File: src/rtl/gin_id_scan_ctrl.sv
// gin_id_scan_ctrl
//   Configuration sequencer for the GIN multicast ID scan chain of one bus row.
//   The block collects CHAIN_LEN IDs from a host valid/ready stream and shifts
//   them into the chain. It then pulses done for one cycle.
//   Words enter the buffer in arrival order. Buffer entry 0, the first word
//   accepted, is shifted into the chain first, so after CHAIN_LEN shifts it
//   sits in the last chain stage.
//
//   Optional feature, macro GIN_SCAN_VERIFY_EN: after LOAD, a VERIFY pass
//   shifts the same words a second time. While it shifts, it compares
//   id_scan_out against the buffer. Re-shifting the same words leaves the
//   chain holding what it held after LOAD. Any mismatch sets the sticky err
//   flag. Without the macro, err is tied low.
//
// Ports
//   clk         clock
//   rst         asynchronous active-high reset
//   cfg_valid   host ID word valid
//   cfg_ready   block can accept an ID word (IDLE only)
//   cfg_id      ID word
//   set_id      scan-chain shift enable
//   id_scan_in  scan data into chain stage 0 (zero when set_id is low)
//   id_scan_out scan data out of the last chain stage
//   busy        high during LOAD / VERIFY
//   done        one-cycle completion pulse
//   err         sticky readback mismatch, cleared by the first accept of a sequence
module gin_id_scan_ctrl #(
   parameter int unsigned CHAIN_LEN = 14,
   parameter int unsigned ID_LEN    = 5,
   parameter int unsigned CNT_W     = 5
) (
   input  logic              clk,
   input  logic              rst,
   input  logic              cfg_valid,
   output logic              cfg_ready,
   input  logic [ID_LEN-1:0] cfg_id,
   output logic              set_id,
   output logic [ID_LEN-1:0] id_scan_in,
   input  logic [ID_LEN-1:0] id_scan_out,
   output logic              busy,
   output logic              done,
   output logic              err
);

   localparam int unsigned IDX_W = $clog2(CHAIN_LEN);
   localparam logic [CNT_W-1:0] LAST = CNT_W'(CHAIN_LEN - 1);

   typedef enum logic [1:0] {
      S_IDLE,
      S_LOAD,
      S_VERIFY,
      S_DONE
   } state_t;

   state_t            state, state_nx;
   logic [CNT_W-1:0]  wr_cnt, sh_cnt;
   logic [ID_LEN-1:0] id_buf [CHAIN_LEN];
   logic              accept;
   logic              shifting;
   logic [ID_LEN-1:0] sh_word;

   assign accept   = cfg_valid && cfg_ready;
   assign shifting = (state == S_LOAD) || (state == S_VERIFY);
   assign sh_word  = id_buf[sh_cnt[IDX_W-1:0]];

   // The outputs decode only the registered state and counters.
   // There is no path from cfg_valid to any of them.
   always_comb begin
      state_nx   = state;
      cfg_ready  = 1'b0;
      set_id     = 1'b0;
      busy       = 1'b0;
      done       = 1'b0;
      id_scan_in = '0;
      unique case (state)
         S_IDLE: begin
            cfg_ready = 1'b1;
            if (cfg_valid && (wr_cnt == LAST)) state_nx = S_LOAD;
         end
         S_LOAD: begin
            busy       = 1'b1;
            set_id     = 1'b1;
            id_scan_in = sh_word;
            if (sh_cnt == LAST) begin
`ifdef GIN_SCAN_VERIFY_EN
               state_nx = S_VERIFY;
`else
               state_nx = S_DONE;
`endif
            end
         end
         S_VERIFY: begin
`ifdef GIN_SCAN_VERIFY_EN
            busy       = 1'b1;
            set_id     = 1'b1;
            id_scan_in = sh_word;
            if (sh_cnt == LAST) state_nx = S_DONE;
`else
            state_nx = S_IDLE;
`endif
         end
         S_DONE: begin
            done     = 1'b1;
            state_nx = S_IDLE;
         end
         default: state_nx = S_IDLE;
      endcase
   end

   always_ff @(posedge clk or posedge rst) begin
      if (rst) begin
         state  <= S_IDLE;
         wr_cnt <= '0;
         sh_cnt <= '0;
      end else begin
         state <= state_nx;
         if (accept) wr_cnt <= (wr_cnt == LAST) ? '0 : wr_cnt + 1'b1;
         // sh_cnt is already zero when entering LOAD, because every pass ends by wrapping it.
         if (shifting) sh_cnt <= (sh_cnt == LAST) ? '0 : sh_cnt + 1'b1;
      end
   end

   // The buffer needs no reset. Every entry is written before LOAD reads it.
   always_ff @(posedge clk) begin
      if (accept) id_buf[wr_cnt[IDX_W-1:0]] <= cfg_id;
   end

`ifdef GIN_SCAN_VERIFY_EN
   // Before each VERIFY shift edge, the last stage holds the word
   // shifted in at the same index during LOAD.
   always_ff @(posedge clk or posedge rst) begin
      if (rst) begin
         err <= 1'b0;
      end else if (accept && (wr_cnt == '0)) begin
         err <= 1'b0;
      end else if ((state == S_VERIFY) && (id_scan_out != sh_word)) begin
         err <= 1'b1;
      end
   end
`else
   logic unused_scan_out;
   assign unused_scan_out = ^id_scan_out;
   assign err = 1'b0;
`endif

endmodule
File: config.mk
export PLATFORM = asap7
export DESIGN_NAME = gin_id_scan_ctrl
export DESIGN_NICKNAME = d
export VERILOG_FILES = /design/src/rtl/gin_id_scan_ctrl.sv
export SDC_FILE = /design/constraint.sdc
export NUM_CORES = 1
export LEC_CHECK = 0
export ABC_AREA = 0
export BUFFER_PORTS_ARGS = -buffer_cell BUFx2_ASAP7_75t_R
export CORE_MARGIN = 1.5
export CORE_UTILIZATION = 55
export CORNER = TC
export DETAILED_ROUTE_END_ITERATION = 10
export PLACE_DENSITY_LB_ADDON = 0.15
export SLEW_MARGIN = 40
export SYNTH_ARGS = -nofsm -noshare
export SYNTH_HDL_FRONTEND = slang
export SYNTH_SLANG_ARGS = --single-unit
File: constraint.sdc
# times in ps, capacitances in fF
create_clock -name clk -period 640 [get_ports clk]
set_input_delay 32 -clock clk [delete_from_list [all_inputs] [get_ports clk]]
set_output_delay 32 -clock clk [all_outputs]
set_load 0.5 [all_outputs]
==> results of run 1 <==
## critical path, cell delays in order, from the launching register on
cell	delay [ps]
DFFASRHQNx1	61
BUFx3	53
INVx2	86
AND2x2	55
AO211x2	25
AO22x1	26
BUFx2	19
## placed cells by master, fill, tap and decap left out
master | netlist | routed
AND2x2 | 23 | 23
AND2x4 | 1 | 1
AND3x1 | 6 | 6
AND4x1 | 3 | 3
AND5x2 | 1 | 1
AO211x2 | 3 | 3
AO21x1 | 22 | 22
AO21x2 | 11 | 11
AO22x1 | 3 | 3
AO32x1 | 3 | 3
AOI211x1 | 2 | 2
AOI21x1 | 20 | 20
BUFx10 | 0 | 2
BUFx2 | 17 | 33
BUFx24 | 0 | 1
BUFx3 | 6 | 1
BUFx4f | 1 | 1
DFFASRHQNx1 | 12 | 12
DFFHQNx1 | 70 | 70
INVx1 | 22 | 22
INVx2 | 2 | 2
INVx3 | 0 | 2
NAND2x1 | 65 | 65
NAND3x2 | 1 | 1
NOR2x1 | 28 | 28
OA211x2 | 10 | 10
OA21x2 | 52 | 52
OA222x2 | 5 | 5
OAI21x1 | 7 | 7
OR2x2 | 6 | 6
OR3x1 | 5 | 5
OR4x1 | 4 | 4
OR5x1 | 7 | 7
TIEHIx1 | 1 | 12
TIELOx1 | 1 | 1
XNOR2x1 | 2 | 2
XNOR2x2 | 3 | 3
## kinds of logic after synthesis
family | synth area share, %
simple gates | 23.23
xor+xnor | 1.389
buf+inv | 7.872
compound gates | 25.64
other cells | 0.1462
flops | 41.73
## power breakdown
group | internal (mW) | leakage (nW) | total [mW] | switching [mW]
Combinational | 0.200 | 28.3 | 0.352 | 0.152
Sequential | 0.281 | 17.7 | 0.358 | 0.0769
Clock | 0.0481 | 2.30 | 0.100 | 0.0520
Total | 0.529 | 48.3 | 0.810 | 0.281
## worst min-delay path by stage
stage / to / slack, ps / from / cells past startpoint
after floorplan: sh_cnt[0] / 36 / rst / 1
after global placement: wr_cnt[4] / 59 / rst / 2
after detailed placement: wr_cnt[3] / 60 / rst / 2
after CTS: id_buf[10][1] / 0.2 / cfg_id[1] / 2
after global routing: state[0] / 3 / cfg_valid / 3
final: state[0] / 7 / cfg_valid / 3
## layer usage
metal | up-vias | wire length (um) | track usage (%)
M6 | 0 | 0 | 0
M7 | - | 0 | 0
M4 | 24 | 92 | 2.966
M2 | 2089 | 430 | 17.32
M5 | 2 | 17 | 1.670
M3 | 185 | 505 | 13.82
M1 | 1482 | - | -
## cell type report
cell class              instances  area share (%)
multi-input cells             293           48.11
flip-flops and latches         82           39.94
well taps                      76           3.546
repair buffers                 24           2.823
clock buffers                  14           2.706
inverters                      24           1.727
tie cells                      13          0.9099
clock inverters                 2          0.2333
## flip-flops by register name (all words and copies together) (netlist names)
register  flops
state         2
wr_cnt        5
id_buf       70
sh_cnt        5
==> flow_summary.yaml, run 1 <==
drt:
  vias: 3782
  avgRoutedWirePerCell_um: 1.981
  drcViolationCount: 0
  via_per_inst: 7.163
  drtAntennaViolNets: 0
  firstDrtPassIters: 4
  wl_um: 1046
  drtIter0Drc: 45
clock_network:
  cts_buffers: 9
  holdBufCountCts: 3
  cts_setup_buffers: 0
  cts_tree: "built"
  insertion_delay_ps: 70
  htreeDepth: 3
  clock-root-buffer: "BUFx2"
  cts_buffer_depth: 2
  clk_pin_slew_ps: 42
  cts-resized-gates: 0
  cts.sinks: 82
timing:
  tns_ps: 0
  slew_headroom_pct: 50.12
  period_share_pct: 68.54
  maxSlewViolCount: 0
  final.setup.worst_slack_ps: 201.3
  fmax_ghz: 2.280
  tightest_slew_ps: 159.6
  hold_viol: 0
  finalSetupViolations: 0
  hold_ws_ps: 7.186
  finClkSkew_ps: 8.032
  rsz0062_at_grt: "no"
  fin_crit_ps: 438.7
final_layout:
  fin_util_pct: 58.74
  area_growth_syn_to_layout_pct: 4.460
  instances_no_fill: 528
  multi_input_area_um2: 30.06
  final_area_um2: 62.49
  nets: 460
  diodes: 0
  seq_area_um2: 24.96
  nFillCells: 565
  drive_gt1_share_pct: 34.96
synth:
  netlist_instances: 437
  netlist_area_um2: 59.82
  yosys_most_used_dff: "DFFHQNx1"
  yosys.area.top_type: "DFFHQNx1"
  yosys-top-cells-count: "70 x DFFHQNx1, 65 x NAND2x1, 52 x OA21x2"
  synth_most_common_cell: "DFFHQNx1"
  synth-warning-count: 1
  synth_top_area_share_pct: 34.12
  syn_area_per_cell_um2: 0.1369
  synthArstFlopShare_pct: 14.63
  synth-seq-cells: 82
  ys_seq_area_share_pct: 41.73
  synth_cell_types: 35
  synthTopCellsByArea: "DFFHQNx1 34%, NAND2x1 9.5%, OA21x2 8.9%"
worst_setup_path:
  cp.required_ps: 608
  cp-startpoint: "sh_cnt[0]"
  path_class: "reg2out"
  r2r_setup_slack_ps: 325
  cp_max_fo: 42
  crit_end: "id_scan_in[1]"
  timing.rr.end: "id_buf[7][0]"
  crit_path_end_kind: "output pin"
  worst_r2r_path_depth: 4
  start_kind: "flip-flop"
  crit_arrival_ps: 407
  r2r-start: "state[1]"
power:
  leakage_nw: 48.34
  ir_worst_vdd_mv: 5.126
  power_density_nw_per_um2: 12960
  p_total_mw: 0.8100
grt:
  overflow: 0
  grt_pass1_vias: 3409
  grt_max_degree: 43
  grt.total_usage_pct: 7.312
  grt_pass1_wl_um: 1682
floorplanning:
  num_io_pins: 23
  initial_utilization_pct: 56.24
  core_um2: 106.4
  rows: 38
  die_w_um: 13.43
  dieArea_um2: 180.3
  die_height_um: 13.43
place:
  post-place-cells: 505
  io_buffers: 16
  place_congestion: 0.5229
  post-place-ws_ps: 278.5
  placed_area_um2: 60.14
  hpwl_um: 726.8
job:
  maxCapViolCount: 0
hold_path:
  hold_class: "in2reg"
run_status:
  status: "finished, final reports clean"
No activity file was read; power rests on OpenSTA's default activity.
==> run 2: changes to the inputs <==
- ABC_AREA: 0 -> 1
- clock period: 640 -> 380 ps (I/O delays scaled with it)
==> run 2 against run 1 <==
Design area rose by 15%. Clock power increased by 69%. Total power up 100%. Non-clock buffer count rose by 10. Die area increased by 11%. First-iteration DRC count up 71%. Core utilization up 1.0 points. Synthesized cell count grew 26%. Count of clock-buffer cells in the layout up 2. Combinational power increased by 150%. Sequential cell count unchanged. Critical endpoint is now id_scan_in[4].
==> flow_summary.yaml, run 2 <==
run_status:
  status: "finished, final reports clean"
drt:
  firstDrtPassIters: 4
  wl_um: 1436
  vias: 4841
  avgRoutedWirePerCell_um: 2.244
  drtIter0Drc: 77
  drtAntennaViolNets: 0
  drcViolationCount: 0
  via_per_inst: 7.564
timing:
  tns_ps: 0
  fmax_ghz: 2.756
  finClkSkew_ps: 4.127
  maxSlewViolCount: 0
  hold_viol: 0
  rsz0062_at_grt: "no"
  tightest_slew_ps: 174.4
  slew_headroom_pct: 45.49
  finalSetupViolations: 0
  fin_crit_ps: 362.9
  period_share_pct: 95.49
synth:
  syn_area_per_cell_um2: 0.1242
  synth_top_area_share_pct: 29.88
  synth-warning-count: 1
  yosys_most_used_dff: "DFFHQNx1"
  yosys-top-cells-count: "79 x AO21x1, 74 x NAND2x1, 70 x DFFHQNx1"
  synthTopCellsByArea: "DFFHQNx1 30%, AO21x1 10%, NAND2x1 9.5%"
  netlist_area_um2: 68.32
  synth_cell_types: 29
  yosys.area.top_type: "DFFHQNx1"
  synth-seq-cells: 82
  ys_seq_area_share_pct: 36.53
  synthArstFlopShare_pct: 14.63
  synth_most_common_cell: "AO21x1"
  netlist_instances: 550
floorplanning:
  core_um2: 120.1
  rows: 40
  dieArea_um2: 200.1
  die_height_um: 14.15
  num_io_pins: 23
  initial_utilization_pct: 56.87
  die_w_um: 14.15
clock_network:
  cts_buffer_depth: 2
  cts.sinks: 82
  clock-root-buffer: "BUFx4"
  insertion_delay_ps: 64
  cts_setup_buffers: 0
  htreeDepth: 3
  clk_pin_slew_ps: 24
  cts_buffers: 9
  cts_tree: "built"
final_layout:
  nets: 568
  diodes: 0
  multi_input_area_um2: 37.98
  seq_area_um2: 24.96
  largest_reg_flops: 70
  final_area_um2: 71.81
  drive_gt1_share_pct: 15.00
  instances_no_fill: 640
  layout_common_cells: "79 x AO21x1, 74 x NAND2x1, 70 x DFFHQNx1"
  area_growth_syn_to_layout_pct: 5.100
  nFillCells: 684
  layout_commonest_cell: "AO21x1"
place:
  place_congestion: 0.5573
  io_buffers: 16
  placed_area_um2: 69.77
  post-place-cells: 621
  hpwl_um: 905.7
grt:
  overflow: 0
  grt.total_usage_pct: 9.227
  grt_max_degree: 39
  grt_pass1_vias: 4345
  grt_pass1_wl_um: 2301
hold_path:
  hold_class: "in2async"
power:
  internal_power_mw: 0.9153
  clock_power_share_pct: 10.3
  ir_worst_vdd_mv: 10.42
  pwr-share-comb_pct: 53.1
  p_seq_share_pct: 36.6
  leakage_nw: 50.97
  switchingPower_mw: 0.7150
  power_density_nw_per_um2: 22710
  switching_share_pct: 43.86
worst_setup_path:
  crit_arrival_ps: 344
  crit_path_end_kind: "output pin"
  start_kind: "flip-flop"
  cp.required_ps: 361
  cp_max_fo: 23
  path_class: "reg2out"
job:
  maxCapViolCount: 0
[run 2: changes by cell type in the layout (fill, tap and decap cells not counted), sizes merged, moves of 6 or more]
cell	delta
NAND2	+22
BUF	+12
NOR2	+33
OAI21	+31
OA21	-50
OR3	+11
AND2	-17
AO21	+46
OR5	-7
OR4	+51
OR2	-6
OA211	-10
[run 2: kinds of logic after synthesis]
group,share of synthesized area [%]
other cells,0.1280
xor+xnor,1.174
compound gates,21.81
simple gates,32.61
buf+inv,7.746
flops,36.53
[run 2: area by class of cell]
cell class / instances / share of cell area (%)
multi-input cells: 386 / 52.89
flip-flops and latches: 82 / 34.76
repair buffers: 34 / 3.919
well taps: 80 / 3.249
clock buffers: 16 / 2.538
inverters: 29 / 1.848
tie cells: 13 / 0.7919
[run 2: path summary, 6_finish.rpt]
| check | end | start | cells after the start | slack [ps] |
|---|---|---|---|---|
| max | id_scan_in[4] | sh_cnt[0] | 8 | 17 |
| min | state[1] | rst | 4 | 10 |
| max reg2reg | id_buf[1][2] | wr_cnt[1] | 4 | 40 |
| min reg2reg | id_buf[11][2] | id_buf[11][2] | 2 | 63 |
| max in group asynchronous | wr_cnt[2] | rst | 4 | 343 |
| min in group clk | state[0] | cfg_valid | 4 | 11 |
[run 2: repair_timing]
action | CTS | global route
hold buffers | 3 | 0
resized for setup | 0 | 0
endpoints found under the hold margin | 13 | 0
[run 2: metal layers]
metal / vias up / track usage, % / wire, um
M3: 317 / 17.94 / 697
M2: 2636 / 22.83 / 556
M6: 0 / 0 / 0
M7: - / 0 / 0
M5: 0 / 2.447 / 26
M1: 1854 / - / -
M4: 34 / 1.783 / 155
[run 2: per-stage QoR]
step	utilization (%)	hold slack, ps	setup slack [ps]	power (mW)
after detailed placement	58.07	46.81	46.71	1.472
after global routing	59.77	7.731	1.018	1.694
after CTS	59.77	7.852	20.87	1.633
after floorplan	-	22.60	118.8	1.372
after global placement	58.07	45.34	52.07	1.461
final	59.77	9.529	17.12	1.630
[run 2: power by group through the flow]
stage,sequential [mW],clock (mW),combinational [mW]
4_1_cts,0.596,0.171,0.867
2_1_floorplan,0.591,0,0.781
3_3_place_gp,0.606,0,0.855
5_1_grt,0.604,0.179,0.912
6_report,0.596,0.169,0.865
3_5_place_dp,0.609,0,0.863
[run 2: critical path: stages (launching register included)]
cell	delay, ps
DFFASRHQNx1	72
INVx2	40
BUFx6f	42
NOR2x1	20
OAI21x1	16
AOI21x1	14
OAI21x1	22
AOI21x1	14
BUFx2	24
==> run 3: changes to the inputs <==
- clock period: 380 -> 400 ps (I/O delays scaled with it)
==> run 3 against run 2 <==
Non-clock buffer count up 2. Register-to-register slack improved by 30 ps. Setup slack improved by 9.3 ps. Sequential power down 6.0%. Clock skew decreased by 0.64 ps. Count of clock-buffer cells in the layout unchanged. Critical path type unchanged.
==> flow_summary.yaml, run 3 (synthesis gave the netlist of run 2 again) <==
grt:
  grtUsagem2_pct: 22.34
  grt.busiest_layer: "M2"
  grt_pass1_wl_um: 2280
  use_m3_pct: 18.20
  overflow: 0
  grt.total_usage_pct: 9.116
  grt_max_degree: 39
  grt_pass1_vias: 4453
  grt_util_m4_pct: 1.442
floorplanning:
  dieArea_um2: 200.1
  num_io_pins: 23
  die_height_um: 14.15
  core_um2: 120.1
  rows: 40
  die_w_um: 14.15
  initial_utilization_pct: 56.87
power:
  p_total_mw: 1.558
  power_density_nw_per_um2: 21650
  leakage_nw: 51.25
  ir_worst_vdd_mv: 13.22
final_layout:
  diodes: 0
  layout_commonest_cell: "AO21x1"
  multi_input_area_um2: 38.04
  nFillCells: 652
  largest_reg_flops: 70
  seq_area_um2: 24.96
  layout_common_cells: "79 x AO21x1, 74 x NAND2x1, 70 x DFFHQNx1"
  fin_util_pct: 59.92
  area_growth_syn_to_layout_pct: 5.356
  drive_gt1_share_pct: 15.48
  nets: 570
clock_network:
  cts_setup_buffers: 0
  clock-root-buffer: "BUFx4"
  htreeDepth: 3
  cts.sinks: 82
  insertion_delay_ps: 64
  cts_buffer_depth: 2
  cts_tree: "built"
  clk_pin_slew_ps: 23
  cts_buffers: 9
worst_setup_path:
  timing.rr.end: "id_buf[8][3]"
  cp.required_ps: 380
  cp_max_fo: 38
  crit_path_end_kind: "output pin"
  r2r-start: "state[0]"
  crit_end: "id_scan_in[2]"
  cp-startpoint: "sh_cnt[0]"
  r2r_setup_slack_ps: 69
  path_class: "reg2out"
  crit_arrival_ps: 354
  worst_r2r_path_depth: 5
  start_kind: "flip-flop"
place:
  place_congestion: 0.5205
  hpwl_um: 923.1
  io_buffers: 16
job:
  maxCapViolCount: 0
drt:
  drtIter0Drc: 54
  drtAntennaViolNets: 0
  wl_um: 1452
  firstDrtPassIters: 4
  via_per_inst: 7.643
  avgRoutedWirePerCell_um: 2.262
  vias: 4907
  drcViolationCount: 0
timing:
  rsz0062_at_grt: "no"
  tightest_slew_ps: 155.0
  finClkSkew_ps: 3.485
  maxSlewViolCount: 0
  hold_ws_ps: 7.429
  tns_ps: 0
  period_share_pct: 93.40
  fin_crit_ps: 373.6
  slew_headroom_pct: 51.56
  hold_viol: 0
  fmax_ghz: 2.677
  finalSetupViolations: 0
hold_path:
  hold_class: "in2async"
run_status:
  status: "finished, final reports clean"
## run 3: cell count changes in the layout (fill, tap and decap cells not counted), sizes merged
cell  before  now
BUF       50   52
## run 3: routing by layer
| metal | wire length (um) | up-vias |
|---|---|---|
| M1 | - | 1858 |
| M2 | 567 | 2723 |
| M3 | 721 | 300 |
| M4 | 136 | 26 |
| M5 | 26 | 0 |
| M6 | 0 | 0 |
| M7 | 0 | - |
## run 3: final cells by class
type / instances / share of cell area (%)
well taps: 80 / 3.241
inverters: 29 / 1.843
clock buffers: 16 / 2.593
multi-input cells: 386 / 52.85
tie cells: 13 / 0.7900
repair buffers: 36 / 4.011
flip-flops and latches: 82 / 34.68
## run 3: worst min path at each step
stage               slack, ps        end  cells after the start  startpoint
finish                      7   state[1]                      4         rst
global route                8  sh_cnt[2]                      4         rst
CTS                         6   state[1]                      4         rst
detailed placement         45   state[1]                      2         rst
global placement           44   state[0]                      2         rst
floorplan                  24  sh_cnt[0]                      1         rst
## run 3: what timing repair did
item | CTS | global route
endpoints found under the hold margin | 13 | 0
endpoints found under the setup margin | 0 | 2
hold buffers | 3 | 0
gates resized for setup | 0 | 2
## run 3: worst max-delay path, cell delays in order, from the launching register on
cell         delay [ps]
DFFASRHQNx1          67
BUFx4                68
NOR2x2               46
AOI21x1              22
OAI21x1              17
OAI21x1              16
AOI21x1              15
BUFx2                24
## run 3: report_power, final
group,leakage (nW),internal (mW),switching (mW)
Sequential,18.2,0.469,0.0906
Combinational,30.8,0.321,0.513
Clock,2.34,0.0835,0.0812
## run 3: per-stage QoR
stage / cells / area (um^2) / setup WS [ps]
2_1_floorplan: 561 / 68.80 / 138.8
3_3_place_gp: 623 / 69.82 / 74.73
3_5_place_dp: 623 / 69.82 / 73.45
4_1_cts: 642 / 71.91 / 0.2618
5_1_grt: 642 / 71.98 / 11.62
6_report: 642 / 71.98 / 26.38
